## src/rtl/pc_fetch_ctrl_pkg.sv

```systemverilog
// Shared definitions for the instruction-fetch sequencer: state encodings
// and the default reset fetch address.
package pc_fetch_ctrl_pkg;

  typedef enum logic [1:0] {
    FS_BOOT  = 2'd0,
    FS_FETCH = 2'd1,
    FS_HOLD  = 2'd2,
    FS_DRAIN = 2'd3
  } fetch_state_e;

  localparam logic [31:0] RESET_PC_DEFAULT = 32'h0000_0000;

endpackage

```

## src/rtl/pc_fetch_ctrl_if.sv

```systemverilog
// Fetch-side bus: instruction memory req/ack, ID valid/ready buffer and the
// branch/jump redirect coming back from ID.
interface pc_fetch_ctrl_if;

  logic        imem_req;
  logic [31:0] imem_addr;
  logic        imem_ack;
  logic [31:0] imem_rdata;
  logic [31:0] inst;
  logic [31:0] inst_pc4;
  logic        inst_valid;
  logic        id_ready;
  logic        redirect;
  logic [31:0] redirect_pc;

  modport master (
    output imem_req, imem_addr, inst, inst_pc4, inst_valid,
    input  imem_ack, imem_rdata, id_ready, redirect, redirect_pc
  );

  modport slave (
    input  imem_req, imem_addr, inst, inst_pc4, inst_valid,
    output imem_ack, imem_rdata, id_ready, redirect, redirect_pc
  );

endinterface

```

## src/rtl/pc_fetch_ctrl.sv

```systemverilog
// Instruction-fetch sequencer and PC register. Increments come from the
// external pc_increment adder via pc4; this block performs no addition.
module pc_fetch_ctrl
  import pc_fetch_ctrl_pkg::*;
#(
  parameter logic [31:0] RESET_PC = RESET_PC_DEFAULT
) (
  input  logic            clk,
  input  logic            clr,
  output logic [31:0]     pc,
  input  logic [31:0]     pc4,
  pc_fetch_ctrl_if.master fif
);

  fetch_state_e state, state_n;
  logic [31:0]  pc_n, pend_pc, pend_pc_n;
  logic [31:0]  inst_r, inst_n, inst_pc4_r, inst_pc4_n;
  logic         valid_r, valid_n;
  logic         req, ack;

  // An ack is only meaningful while a request is outstanding.
  assign req = (state == FS_FETCH) || (state == FS_DRAIN) ||
               ((state == FS_HOLD) && fif.id_ready);
  assign ack = req && fif.imem_ack;

  assign fif.imem_req   = req;
  assign fif.imem_addr  = pc;
  assign fif.inst       = inst_r;
  assign fif.inst_pc4   = inst_pc4_r;
  assign fif.inst_valid = valid_r;

  always_comb begin
    state_n    = state;
    pc_n       = pc;
    pend_pc_n  = pend_pc;
    inst_n     = inst_r;
    inst_pc4_n = inst_pc4_r;
    valid_n    = valid_r;

    case (state)
      FS_BOOT: begin
        state_n = FS_FETCH;
        if (fif.redirect) pc_n = fif.redirect_pc;
      end

      FS_FETCH: begin
        if (fif.redirect) begin
          // Without an ack the address must stay stable, so park the target.
          if (ack) begin
            pc_n = fif.redirect_pc;
          end else begin
            pend_pc_n = fif.redirect_pc;
            state_n   = FS_DRAIN;
          end
        end else if (ack) begin
          inst_n     = fif.imem_rdata;
          inst_pc4_n = pc4;
          valid_n    = 1'b1;
          pc_n       = pc4;
          state_n    = FS_HOLD;
        end
      end

      FS_HOLD: begin
        if (fif.redirect) begin
          pc_n    = fif.redirect_pc;
          state_n = FS_FETCH;
        end else if (fif.id_ready) begin
          if (ack) begin
            inst_n     = fif.imem_rdata;
            inst_pc4_n = pc4;
            pc_n       = pc4;
          end else begin
            valid_n = 1'b0;
            state_n = FS_FETCH;
          end
        end
      end

      FS_DRAIN: begin
        if (fif.redirect) begin
          if (ack) begin
            pc_n    = fif.redirect_pc;
            state_n = FS_FETCH;
          end else begin
            pend_pc_n = fif.redirect_pc;
          end
        end else if (ack) begin
          pc_n    = pend_pc;
          state_n = FS_FETCH;
        end
      end

      default: state_n = FS_BOOT;
    endcase

    // The buffered instruction is always wrong-path once ID redirects.
    if (fif.redirect) valid_n = 1'b0;
  end

  always_ff @(posedge clk) begin
    if (clr) begin
      state      <= FS_BOOT;
      pc         <= RESET_PC;
      pend_pc    <= 32'h0;
      inst_r     <= 32'h0;
      inst_pc4_r <= 32'h0;
      valid_r    <= 1'b0;
    end else begin
      state      <= state_n;
      pc         <= pc_n;
      pend_pc    <= pend_pc_n;
      inst_r     <= inst_n;
      inst_pc4_r <= inst_pc4_n;
      valid_r    <= valid_n;
    end
  end

endmodule

```

## src/flat_wrapper.sv

```systemverilog
// flat-port wrapper written by rule: the top's interface ports become plain ports
module pc_fetch_ctrl_flat import pc_fetch_ctrl_pkg::*;
#(
  parameter logic [31:0] RESET_PC = RESET_PC_DEFAULT
)
  (clk, clr, pc, pc4, fif_imem_req, fif_imem_addr, fif_inst, fif_inst_pc4, fif_inst_valid, fif_imem_ack, fif_imem_rdata, fif_id_ready, fif_redirect, fif_redirect_pc);
  pc_fetch_ctrl_if fif_i ();
  input  logic clk;
  input  logic clr;
  output logic [31:0] pc;
  input  logic [31:0] pc4;
  output wire logic [$bits(fif_i.imem_req)-1:0] fif_imem_req;
  output wire logic [$bits(fif_i.imem_addr)-1:0] fif_imem_addr;
  output wire logic [$bits(fif_i.inst)-1:0] fif_inst;
  output wire logic [$bits(fif_i.inst_pc4)-1:0] fif_inst_pc4;
  output wire logic [$bits(fif_i.inst_valid)-1:0] fif_inst_valid;
  input wire logic [$bits(fif_i.imem_ack)-1:0] fif_imem_ack;
  input wire logic [$bits(fif_i.imem_rdata)-1:0] fif_imem_rdata;
  input wire logic [$bits(fif_i.id_ready)-1:0] fif_id_ready;
  input wire logic [$bits(fif_i.redirect)-1:0] fif_redirect;
  input wire logic [$bits(fif_i.redirect_pc)-1:0] fif_redirect_pc;
  assign fif_imem_req = fif_i.imem_req;
  assign fif_imem_addr = fif_i.imem_addr;
  assign fif_inst = fif_i.inst;
  assign fif_inst_pc4 = fif_i.inst_pc4;
  assign fif_inst_valid = fif_i.inst_valid;
  assign fif_i.imem_ack = fif_imem_ack;
  assign fif_i.imem_rdata = fif_imem_rdata;
  assign fif_i.id_ready = fif_id_ready;
  assign fif_i.redirect = fif_redirect;
  assign fif_i.redirect_pc = fif_redirect_pc;
  pc_fetch_ctrl #(.RESET_PC(RESET_PC)) u_core (.clk(clk), .clr(clr), .pc(pc), .pc4(pc4), .fif(fif_i));
endmodule
```

## config.mk

```make
export PLATFORM = ihp-sg13g2
export DESIGN_NAME = pc_fetch_ctrl_flat
export DESIGN_NICKNAME = d
export VERILOG_FILES = /design/src/rtl/pc_fetch_ctrl_pkg.sv /design/src/rtl/pc_fetch_ctrl_if.sv /design/src/rtl/pc_fetch_ctrl.sv /design/src/flat_wrapper.sv
export SDC_FILE = /design/constraint.sdc
export NUM_CORES = 1
export LEC_CHECK = 0
export BUFFER_PORTS_ARGS = -buffer_cell sg13g2_buf_2
export CORE_MARGIN = 17
export CORE_UTILIZATION = 39
export CTS_CLUSTER_DIAMETER = 120
export DETAILED_ROUTE_END_ITERATION = 10
export PLACE_DENSITY = 0.62
export SETUP_SLACK_MARGIN = 0.3
export SLEW_MARGIN = 20
export SYNTH_ARGS = -nofsm -noshare
export SYNTH_HDL_FRONTEND = slang
export SYNTH_SLANG_ARGS = --single-unit
```

## constraint.sdc

```tcl
create_clock -name clk -period 1.47 [get_ports clk]
set_input_delay 0.147 -clock clk [delete_from_list [all_inputs] [get_ports clk]]
set_output_delay 0.147 -clock clk [all_outputs]
set_load 0.05 [all_outputs]
```

Word level (Yosys, flattened, before mapping)

Index checks and enable logic that the tools add are counted.

Register bits: 131

Muxes and demuxes: 31
Bitwise gates (word level): 1
Equal/unequal tests: 15
Reductions and logical operators: 13

Operators with widths:

| operator           | number |
|---|---|
| $mux 32            | 16 |
| $pmux 32 s2        | 2 |
| $pmux 32 s4        | 1 |
| $mux 2             | 7 |
| $ne 2x2->1 const B | 5 |
| $ne 3x3->1 const B | 3 |
| $pmux 2 s4         | 1 |
| $reduce_and 4->1   | 2 |
| $ne 3x2->1 const B | 2 |
| $reduce_and 3->1   | 2 |
| $reduce_and 5->1   | 1 |
| $eq 2x2->1 const B | 2 |
| $ne 2x1->1 const B | 2 |
| $reduce_or 2->1    | 2 |
| $mux 1             | 3 |
| $eq 2x1->1 const B | 1 |
| $logic_and 1x1->1  | 2 |
| $logic_not 2->1    | 1 |
| $logic_or 1x1->1   | 2 |
| $pmux 1 s2         | 1 |
| $reduce_bool 2->1  | 1 |
| $not 1->1          | 1 |

Longest topological paths before layout

Gate-level depths: netlist of run 1.

Word-level depth: 8
Mapped depth: 9

Worst setup path after synthesis of run 1

OpenSTA, ideal clock, no wires.

Kind: register to register
From: reg u_core.state[1]
To: reg u_core.pc[10] (netlist: u_core.fif.imem_addr[10])
Setup time: 0.130 ns
Arrival time: 0.932 ns
Required time: 1.340 ns
Clock period less this slack: 1.062 ns
Buffers on the path: 4
Path slack: 0.408 ns
Cell stages (with the launch flop): 9
Path through: dfrbpq_1 -> buf_8 -> a21oi_2 -> inv_4 -> buf_8 -> buf_4 -> a21oi_2 -> buf_2 -> a22oi_1

Cells in the longest elaborated chain, start to end: 8
Elaborated cells on any way between the ends: 19
Those cells by class: eq/ne (6); mux (7); reduce/logical (6)

RTL lines:

| what                                                  | RTL line                                 | source |
|---|---|---|
| start, declared                                       | pc_fetch_ctrl.sv:15                      | `fetch_state_e state, state_n;` |
| start signal, assigned                                | pc_fetch_ctrl.sv:110                     | `state <= state_n;` |
| $eq 2x1->1 (tied with other cells)                    | pc_fetch_ctrl.sv:22                      | `assign req = (state == FS_FETCH) \|\| (state == FS_DRAIN) \|\|` |
| $logic_or 1x1->1 or $logic_and 1x1->1 (tied branches) | pc_fetch_ctrl.sv:22, pc_fetch_ctrl.sv:23 |  |
| $logic_or 1x1->1 (*)                                  | pc_fetch_ctrl.sv:22                      |  |
| net fif_imem_req                                      | flat_wrapper.sv:12                       | `output wire logic [$bits(fif_i.imem_req)-1:0] fif_imem_req;` |
| $logic_and 1x1->1 (*)                                 | pc_fetch_ctrl.sv:24                      | `assign ack = req && fif.imem_ack;` |
| $mux 32 (3 in a row)                                  | -                                        |  |
| $pmux 32 s4                                           | pc_fetch_ctrl.sv:40                      | `case (state)` |
| end signal, assigned                                  | pc_fetch_ctrl.sv:111                     | `pc <= pc_n;` |
| end, declared                                         | pc_fetch_ctrl.sv:10                      | `output logic [31:0] pc,` |

The timed path passes the listed nets; every way through them passes the cells marked *. The select of a mux whose other input is x is not followed.
A chain may end at the register's enable or synchronous reset.

Worst setup path after layout of run 1

From: reg u_core.state[0]
To: reg u_core.pc[11] (netlist: u_core.fif.imem_addr[11])

Cells in the longest elaborated chain, start to end: 8
Elaborated cells on any way between the ends: 19
Those cells by class: eq/ne (6); mux (7); reduce/logical (6)

RTL lines:

| what                                                  | RTL line |
|---|---|
| $eq 2x1->1 (tied with other cells)                    | pc_fetch_ctrl.sv:22, pc_fetch_ctrl.sv:40 |
| $logic_or 1x1->1 or $logic_and 1x1->1 (tied branches) | pc_fetch_ctrl.sv:22, pc_fetch_ctrl.sv:23 |
| $logic_or 1x1->1                                      | pc_fetch_ctrl.sv:22 |
| $logic_and 1x1->1                                     | pc_fetch_ctrl.sv:24 |
| $mux 32 (3 in a row)                                  | - |
| $pmux 32 s4                                           | pc_fetch_ctrl.sv:40 |

Several ways; a longest one is shown, not always the timed one. The select of a mux whose other input is x is not followed.

==> flow_summary.yaml, run 1 <==
floorplan:
  die_h_um: 232
  die_w_um: 232
  die_area_um2: 53900
  tapCellCount: 0
  rows: 51
  start_util_pct: 40.1
  pin_count: 231
  coreArea_um2: 38100
critical_path:
  critPathKind: "flip-flop to flip-flop"
  arrival_ps: 1470
  end_kind: "flip-flop"
  cp_num_buf_inv: 3
  path_max_fanout: 5
  crit_path_frequent_cell: "buf_2"
  slowest_stage: "dfrbpq_2"
  path_cells: "buf_2 > nand3b_1 > a21oi_2 > buf_2 > buf_1 > a21o_1 > a221oi_1 > a22oi_1"
  path_delay_family: "compound AO/OA/AOI/OAI gates"
  cp-start-kind: "flip-flop"
  crit_path_max_incr_delay_ps: 210
  cp.required_ps: 1710
cells_and_area:
  most-common-layout-cells: "buf_2 (261), nand2_1 (212), tiehi (131)"
  mostFrequentLayoutCell: "buf_2"
  drive_above_1_share_pct: 26.4
  num_antenna_cells: 0
  postLayoutCoreUtil_pct: 59.3
  regArea_um2: 6420
  area_growth_pct: 47.8
  fillers: 2042
  final_nets: 1735
  multi_input_area_um2: 7470
route:
  drt-wirelength-per-cell_um: 26.8
  antenna_left: 0
  first_pass_iters: 5
  drc: 0
  drt_wl_total_um: 43800
  wl_metal4_um: 1490
  drt_iter0_markers: 571
  vias: 9197
  dr_wl_metal3_um: 19900
  via_per_inst: 5.63
  wl_metal2_um: 22400
power_and_ir_drop:
  power.density_nw_per_um2: 525
  total_power_uw: 11900
  seqPwrFrac_pct: 43.8
  switching_power_uw: 2720
  power_leakage_uw: 1.15
  ir_drop_mv: 16.4
  power_frac_comb_pct: 17.3
  switching_share_pct: 22.9
  pwr-share-clk_pct: 38.8
  p_int_uw: 9150
sta:
  setup_slack_ps: 239
  fin_crit_ps: 1230
  max_clock_freq_mhz: 813
  rsz0062_at_grt: "yes"
  final_max_slew_viol_count: 0
  setup_tns_ps: 0
  clock_skew_ps: 7.61
  setup_viol: 0
  finalHoldViolCount: 0
  worst-slew-pin-transition_ps: 327
  timing.slew.headroom_pct: 87.0
  hold-worst-slack_ps: 1.78
  period_share_pct: 83.7
  drv_fanout: 1
yosys:
  synth.distinct_cells: 30
  synth_warnings: 1
  syn_avg_cell_area_um2: 14.2
  syn_inst: 1075
  seq_area_frac_synth_pct: 41.9
  ys_seq_elements: 131
  syn_area_um2: 15300
global_route:
  grtUsageTotal_pct: 10.5
  grt_max_degree: 17
  grt_pass1_vias: 9384
  antenna_found_initial: 0
  grt_pass1_wl_um: 66200
  grt-ovfl-total: 0
clocking:
  htree_levels: 5
  clock_sinks: 131
  root_buffer: "buf_8"
  cts.clk_slew.worst_paths_ps: 30
  tritoncts: "done"
  cts_buffer_depth: 3
  numCtsBuffers: 49
  clk_latency_ps: 370
worst_hold_path:
  hp-class: "primary input to flip-flop"
placed_design:
  dpl_worst_slack_ps: 112
  gp_congestion: 0.565
  hpwlAfterDp_um: 32400
  numPortBuffers: 230
run_status:
  violations: "max-fanout violations"
  status: "finished with violations"
flow_run:
  maxCapViolCount: 0
[registers in the layout, summed over array words and instances (netlist names)]
signal and flops:
u_core.fif.inst 32, u_core.pend_pc 32, u_core.fif.inst_valid 1, u_core.state 2
u_core.fif.inst_pc4 32, u_core.fif.imem_addr 32
[tightest hold or removal path: stages]
cell	delay [ps]
buf_2	90
nand2_1	40
a21oi_1	50
[Yosys cell counts, drive strengths merged]
library cell,count,area (µm²)
or2,3,27.2
a21o,22,279
inv,57,318
nor3,9,88.9
nand2b,28,254
dfrbpq,131,6420
nand3b,22,279
buf,125,1330
nand3,18,163
a22oi,31,336
a221oi,35,508
nor2b,2,18.1
nand2,235,1720
a21oi,138,1270
o21ai,101,916
and2,21,191
or3,3,38.1
nor4,13,142
tiehi,1,7.26
mux2,37,671
nor2,43,327
[routing by layer]
metal	up-vias	share of wire, %	GRT usage [%]
Metal5	-	0.0046	0
Metal2	4201	51	25.4
Metal1	4727	-	-
Metal4	2	3.4	0.113
Metal3	267	46	17.2
[stage by stage]
| stage | cells | instance area [µm²] |
|---|---|---|
| 6_report | 1635 | 22600 |
| 3_3_place_gp | 1460 | 18400 |
| 5_1_grt | 1635 | 22600 |
| 4_1_cts | 1618 | 21800 |
| 3_5_place_dp | 1460 | 18400 |
| 2_1_floorplan | 1205 | 16200 |
[power groups by stage]
stage          combinational [µW]  sequential (µW)  clock, µW
2_1_floorplan                 949             5460          0
3_3_place_gp                 1710             5230          0
3_5_place_dp                 1720             5240          0
4_1_cts                      1930             5200       4650
5_1_grt                      2200             5220       4860
6_report                     2060             5200       4610
[cells by family after synthesis]
logic type / count (synthesis) / share of synthesized area (%)
AOI/OAI and AO/OA: 327 / 21.7
buffers and inverters: 182 / 10.8
DFF: 131 / 41.9
muxes: 37 / 4.39
other: 1 / 0.0474
and+or+nand+nor: 397 / 21.2
[timing repair]
item,4_1_cts,5_1_grt
gates resized for setup,41,102
hold endpoints to repair,94,0
hold buffers,94,0
endpoints found under the setup margin,97,107
pin swaps,7,35
setup buffers,12,17
[worst paths after layout]
check / startpoint / end / slack (ps) / cells past startpoint
setup / recovery: u_core.state[0] / u_core.fif.imem_addr[11] / 240 / 8
hold / removal: pc4[13] / u_core.fif.inst_pc4[13] / 2 / 3
hold reg to reg: u_core.fif.inst[29] / u_core.fif.inst[29] / 290 / 2
setup reg to reg: u_core.state[0] / u_core.fif.imem_addr[11] / 240 / 8
[final cells by class]
type                            count  area share, %
Tie cell                          131           4.20
Inverter                           57           1.41
Clock buffer                       49           6.65
Clock inverter                      3         0.0722
Sequential cell                   131           28.4
Timing Repair Buffer              503           26.2
Multi-Input combinational cell    761           33.0
(Power assumes the default switching activity.)
==> run 2: changes to the inputs <==
Clock period 1.47 ns to 1.3 ns, I/O delays scaled along.
==> run 2 against run 1 <==
The flow still finishes with violations (max-fanout violations). Clock skew rose by 15 ps. Design area rose by 11%. Non-clock buffer count rose by 59. Worst hold slack improved by 72 ps. Die area did not move. Sequential cell count did not move. Sequential share of layout area fell by 2.7 points. Final cell count rose by 3.6%. First-iteration DRC count rose by 8.9%. Worst setup slack got worse by 170 ps. Critical path type unchanged. Highest routed layer is now Metal4.
==> flow_summary.yaml, run 2 (synthesized netlist as in run 1, its figures left out) <==
floorplan:
  die_h_um: 232
  die_area_um2: 53900
  coreArea_um2: 38100
  die_w_um: 232
  start_util_pct: 40.1
  tapCellCount: 0
  rows: 51
  pin_count: 231
clocking:
  clock_sinks: 131
  htree_levels: 5
  cts.clk_slew.worst_paths_ps: 30
  clk_latency_ps: 380
  root_buffer: "buf_8"
  cts_buffer_depth: 3
  numCtsBuffers: 49
  tritoncts: "done"
route:
  via_per_inst: 5.71
  drc: 0
  drt_iter0_markers: 622
  antenna_left: 0
  drt-wirelength-per-cell_um: 27.6
  vias: 9669
  drt_wl_total_um: 46800
  first_pass_iters: 5
sta:
  drv_fanout: 1
  rsz0062_at_grt: "yes"
  finalHoldViolCount: 0
  setup_slack_ps: 66.3
  clock_skew_ps: 22.6
  setup_viol: 0
  timing.slew.headroom_pct: 86.5
  hold-worst-slack_ps: 74.2
  fin_crit_ps: 1230
  worst-slew-pin-transition_ps: 338
  final_max_slew_viol_count: 0
  period_share_pct: 94.9
  max_clock_freq_mhz: 811
power_and_ir_drop:
  switching_share_pct: 23.3
  power_frac_comb_pct: 19.3
  seqPwrFrac_pct: 42.8
  power_leakage_uw: 1.06
  ir_drop_mv: 22.2
  switching_power_uw: 3220
  p_int_uw: 10600
  power.density_nw_per_um2: 551
  pwr-share-clk_pct: 37.9
critical_path:
  critPathKind: "flip-flop to flip-flop"
  worstRegToRegCells: 9
  r2r_slack_ps: 70
  r2r-start: "u_core.state[1]"
  path_max_fanout: 7
  cp-start-kind: "flip-flop"
  end_kind: "flip-flop"
  rr_endpoint: "u_core.fif.imem_addr[10]"
  arrival_ps: 1460
  cp.required_ps: 1530
placed_design:
  dp_cells: 1478
  gp_congestion: 0.518
  hpwlAfterDp_um: 33200
  numPortBuffers: 230
  dpl_worst_slack_ps: 25.1
cells_and_area:
  area_growth_pct: 63.9
  num_antenna_cells: 0
  most-common-layout-cells: "buf_2 (251), nand2_2 (135), tiehi (131)"
  fillers: 1861
  drive_above_1_share_pct: 39.1
  final_nets: 1794
  mostFrequentLayoutCell: "buf_2"
  stdcell_count: 1694
global_route:
  grt_pass1_wl_um: 70200
  grt-ovfl-total: 0
  grt_pass1_vias: 9942
  antenna_found_initial: 0
  grtUsageTotal_pct: 11.1
  grt_max_degree: 17
run_status:
  status: "finished with violations"
  violations: "max-fanout violations"
worst_hold_path:
  hp-start: "clr"
  hp-class: "primary input to flip-flop"
  holdPathEnd: "u_core.fif.inst_valid"
  whs_path_depth: 3
flow_run:
  maxCapViolCount: 0
## run 2: cell types whose count changed in the layout (fill, tap and decap cells not counted), sizes merged
cell / before / now
buf: 458 / 515
dlygate4sd3: 94 / 96
## run 2: what timing repair did
action,CTS,global route
endpoints found under the setup margin,133,150
pin swaps,130,46
endpoints found under the hold margin,97,0
setup buffers,48,20
gates resized for setup,297,129
hold buffers,96,0
## run 2: cell type report
| cell class | count | area [µm²] | area share [%] |
|---|---|---|---|
| clock buffer | 49 | 1500 | 6.00 |
| sequential | 131 | 6430 | 25.7 |
| timing repair buffer | 562 | 7570 | 30.2 |
| clock inverter | 3 | 16.3 | 0.0651 |
| tie | 131 | 951 | 3.79 |
| multi-input combinational | 761 | 8280 | 33.0 |
| inverter | 57 | 323 | 1.29 |
## run 2: through the flow
| step | total power, µW | setup TNS (ps) | utilization (%) | area (µm²) |
|---|---|---|---|---|
| 6_report | 13800 | 0 | 65.8 | 25100 |
| 5_1_grt | 14300 | -345 | 65.8 | 25100 |
| 4_1_cts | 13600 | 0 | 63.2 | 24100 |
| 3_5_place_dp | 7910 | 0 | 49.1 | 18700 |
| 3_3_place_gp | 7900 | 0 | 49.1 | 18700 |
| 2_1_floorplan | 7270 | 0 | - | 16400 |
## run 2: worst max path at each step
stage                               start                       end  slack (ps)  depth (start not counted)
final                     u_core.state[1]  u_core.fif.imem_addr[10]          70                          9
after global routing      u_core.state[1]   u_core.fif.imem_addr[8]         -50                          8
after CTS                 u_core.state[1]              fif_imem_req          80                          6
after detailed placement  u_core.state[1]   u_core.fif.inst_pc4[16]          30                          7
after global placement       fif_redirect  u_core.fif.imem_addr[15]          50                          6
after floorplan           u_core.state[1]  u_core.fif.imem_addr[14]         240                          8
## run 2: routing by layer
| metal | GRT usage, % | up-vias | wire, µm |
|---|---|---|---|
| Metal1 | - | 4860 | - |
| Metal2 | 27.6 | 4492 | 24300 |
| Metal3 | 17.8 | 317 | 20400 |
| Metal4 | 0.217 | 0 | 2080 |
| Metal5 | 0 | - | 0 |
## run 2: critical path, stage by stage, from the launching register on
cell	delay, ps
dfrbpq_2	190
buf_1	90
buf_8	100
and2_2	130
nand2_2	80
buf_4	110
buf_2	110
a21oi_1	90
a221oi_1	90
a22oi_1	100
## run 2: power groups by stage
stage          Combinational, µW  Sequential, µW  Clock, µW
3_5_place_dp                1980            5930          0
4_1_cts                     2470            5890       5280
5_1_grt                     2840            5930       5510
2_1_floorplan               1100            6180          0
3_3_place_gp                1970            5930          0
6_report                    2670            5910       5230
==> run 3: changes to the inputs <==
Settings changed: SETUP_SLACK_MARGIN 0.3 to 0.15.
==> run 3 against run 2 <==
The flow still finishes with violations (max-fanout violations). Worst hold slack better by 35 ps. Clock-buffer cell count is the same. Sequential share of layout area rose by 2.1 points. First-iteration DRC count shrank 3.9%. Clock power decreased by 1%. Via count shrank 5.1%. Non-clock buffer count fell by 41. Largest cell class unchanged.
==> flow_summary.yaml, run 3 (synthesized netlist as in run 1, its figures left out) <==
global_route:
  grtUsageTotal_pct: 10.3
  metal4_usage_pct: 0.153
  grt_pass1_vias: 9409
  antenna_found_initial: 0
  grt-ovfl-total: 0
  busiest_layer: "Metal2"
  grt_pass1_wl_um: 64800
  grt_max_degree: 17
  use_metal3_pct: 17.4
  grt_use_metal2_pct: 24.3
clocking:
  cts.clk_slew.worst_paths_ps: 20
  tritoncts: "done"
  clk_latency_ps: 370
  clock_sinks: 131
  cts_buffer_depth: 3
  root_buffer: "buf_8"
  htree_levels: 5
  numCtsBuffers: 49
route:
  via_per_inst: 5.55
  drc: 0
  dr_wl_metal3_um: 20000
  first_pass_iters: 5
  wl_metal2_um: 22000
  drt_iter0_markers: 598
  antenna_left: 0
  drt_wl_total_um: 43400
  wl_metal4_um: 1420
  vias: 9175
  drt-wirelength-per-cell_um: 26.2
floorplan:
  coreArea_um2: 38100
  die_w_um: 232
  pin_count: 231
  die_h_um: 232
  die_area_um2: 53900
  tapCellCount: 0
  rows: 51
  start_util_pct: 40.1
run_status:
  violations: "max-fanout violations"
  status: "finished with violations"
cells_and_area:
  mostFrequentLayoutCell: "buf_2"
  final_nets: 1753
  num_antenna_cells: 0
  multi_input_area_um2: 7620
  fillers: 2011
  area_growth_pct: 51.2
  stdcell_count: 1653
  most-common-layout-cells: "buf_2 (261), nand2_1 (193), dfrbpq_1 (131), tiehi (131), buf_1 (104)"
  regArea_um2: 6420
  drive_above_1_share_pct: 28.3
critical_path:
  cp.required_ps: 1530
  path_cells: "a21oi_2 > nor2_2 > buf_8 > buf_16 > buf_8 > mux2_1 > o21ai_1 > a22oi_1"
  cp_num_buf_inv: 3
  path_max_fanout: 8
  critPathKind: "flip-flop to flip-flop"
  crit_path_max_incr_delay_ps: 180
  crit_path_frequent_cell: "buf_8"
  end_kind: "flip-flop"
  slowest_stage: "dfrbpq_1"
  arrival_ps: 1400
  path_delay_family: "compound AO/OA/AOI/OAI gates"
  cp-start-kind: "flip-flop"
sta:
  drv_fanout: 1
  timing.slew.headroom_pct: 89.5
  final_max_slew_viol_count: 0
  period_share_pct: 89.4
  rsz0062_at_grt: "yes"
  setup_slack_ps: 138
  hold-worst-slack_ps: 109
  fin_crit_ps: 1160
  setup_tns_ps: 0
  worst-slew-pin-transition_ps: 264
  finalHoldViolCount: 0
  max_clock_freq_mhz: 860
  setup_viol: 0
  clock_skew_ps: 5.77
flow_run:
  maxCapViolCount: 0
power_and_ir_drop:
  power.density_nw_per_um2: 581
  ir_drop_mv: 15.8
  power_leakage_uw: 1.13
placed_design:
  dpl_worst_slack_ps: -31.6
  numPortBuffers: 230
  hpwlAfterDp_um: 32400
  gp_congestion: 0.566
  dp_cells: 1480
worst_hold_path:
  hp-class: "primary input to flip-flop"
-- run 3: changes by cell type in the layout (fill, tap and decap cells not counted), moves of 10 or more --
cell	delta
buf_16	-12
buf_2	+10
a21oi_2	-43
a21oi_1	+43
buf_8	-29
nand2_2	-93
nand2_1	+93
-- run 3: worst paths after layout --
check,slack (ps),depth (start not counted),end,from
max,140,8,u_core.fif.imem_addr[22],u_core.state[1]
min reg2reg,290,2,u_core.fif.inst_pc4[14],u_core.fif.inst_pc4[14]
max reg2reg,140,8,u_core.fif.imem_addr[22],u_core.state[1]
min,110,3,u_core.fif.inst_valid,fif_redirect
-- run 3: layout make-up --
type | instances | share of cell area (%)
Clock buffer | 49 | 6.50
Clock inverter | 3 | 0.0706
Inverter | 57 | 1.40
Multi-Input combinational cell | 761 | 32.9
Sequential cell | 131 | 27.7
Tie cell | 131 | 4.11
Timing Repair Buffer | 521 | 27.3
-- run 3: timing repair --
| action | CTS | global route |
|---|---|---|
| setup buffers | 15 | 10 |
| pin swaps | 13 | 51 |
| gates resized for setup | 30 | 138 |
| endpoints found under the hold margin | 101 | 0 |
| gates cloned | 0 | 0 |
| setup endpoints to repair | 78 | 101 |
| hold buffers | 96 | 0 |
-- run 3: per-layer routing --
metal	share of wire (%)	up-vias
Metal2	51	4165
Metal1	-	4775
Metal4	3.3	4
Metal5	0.053	-
Metal3	46	231
-- run 3: through the flow --
| step | utilization [%] | cell area (µm²) | power, µW |
|---|---|---|---|
| global placement | 49.1 | 18700 | 7890 |
| finish | 60.7 | 23100 | 13400 |
| CTS | 58.0 | 22100 | 13300 |
| floorplan | - | 16200 | 7250 |
| global route | 60.7 | 23100 | 13900 |
| detailed placement | 49.1 | 18700 | 7920 |
-- run 3: worst reg2reg max path: stages, from the launching register on --
cell,delay (ps)
dfrbpq_1,180
a21oi_2,100
nor2_2,120
buf_8,130
buf_16,90
buf_8,60
mux2_1,150
o21ai_1,100
a22oi_1,90
-- run 3: power by group --
group	switching (µW)	internal (µW)	total, µW
Sequential	141	5740	5880
Clock	1520	3650	5170
Combinational	1390	991	2380
Total	3050	10400	13400
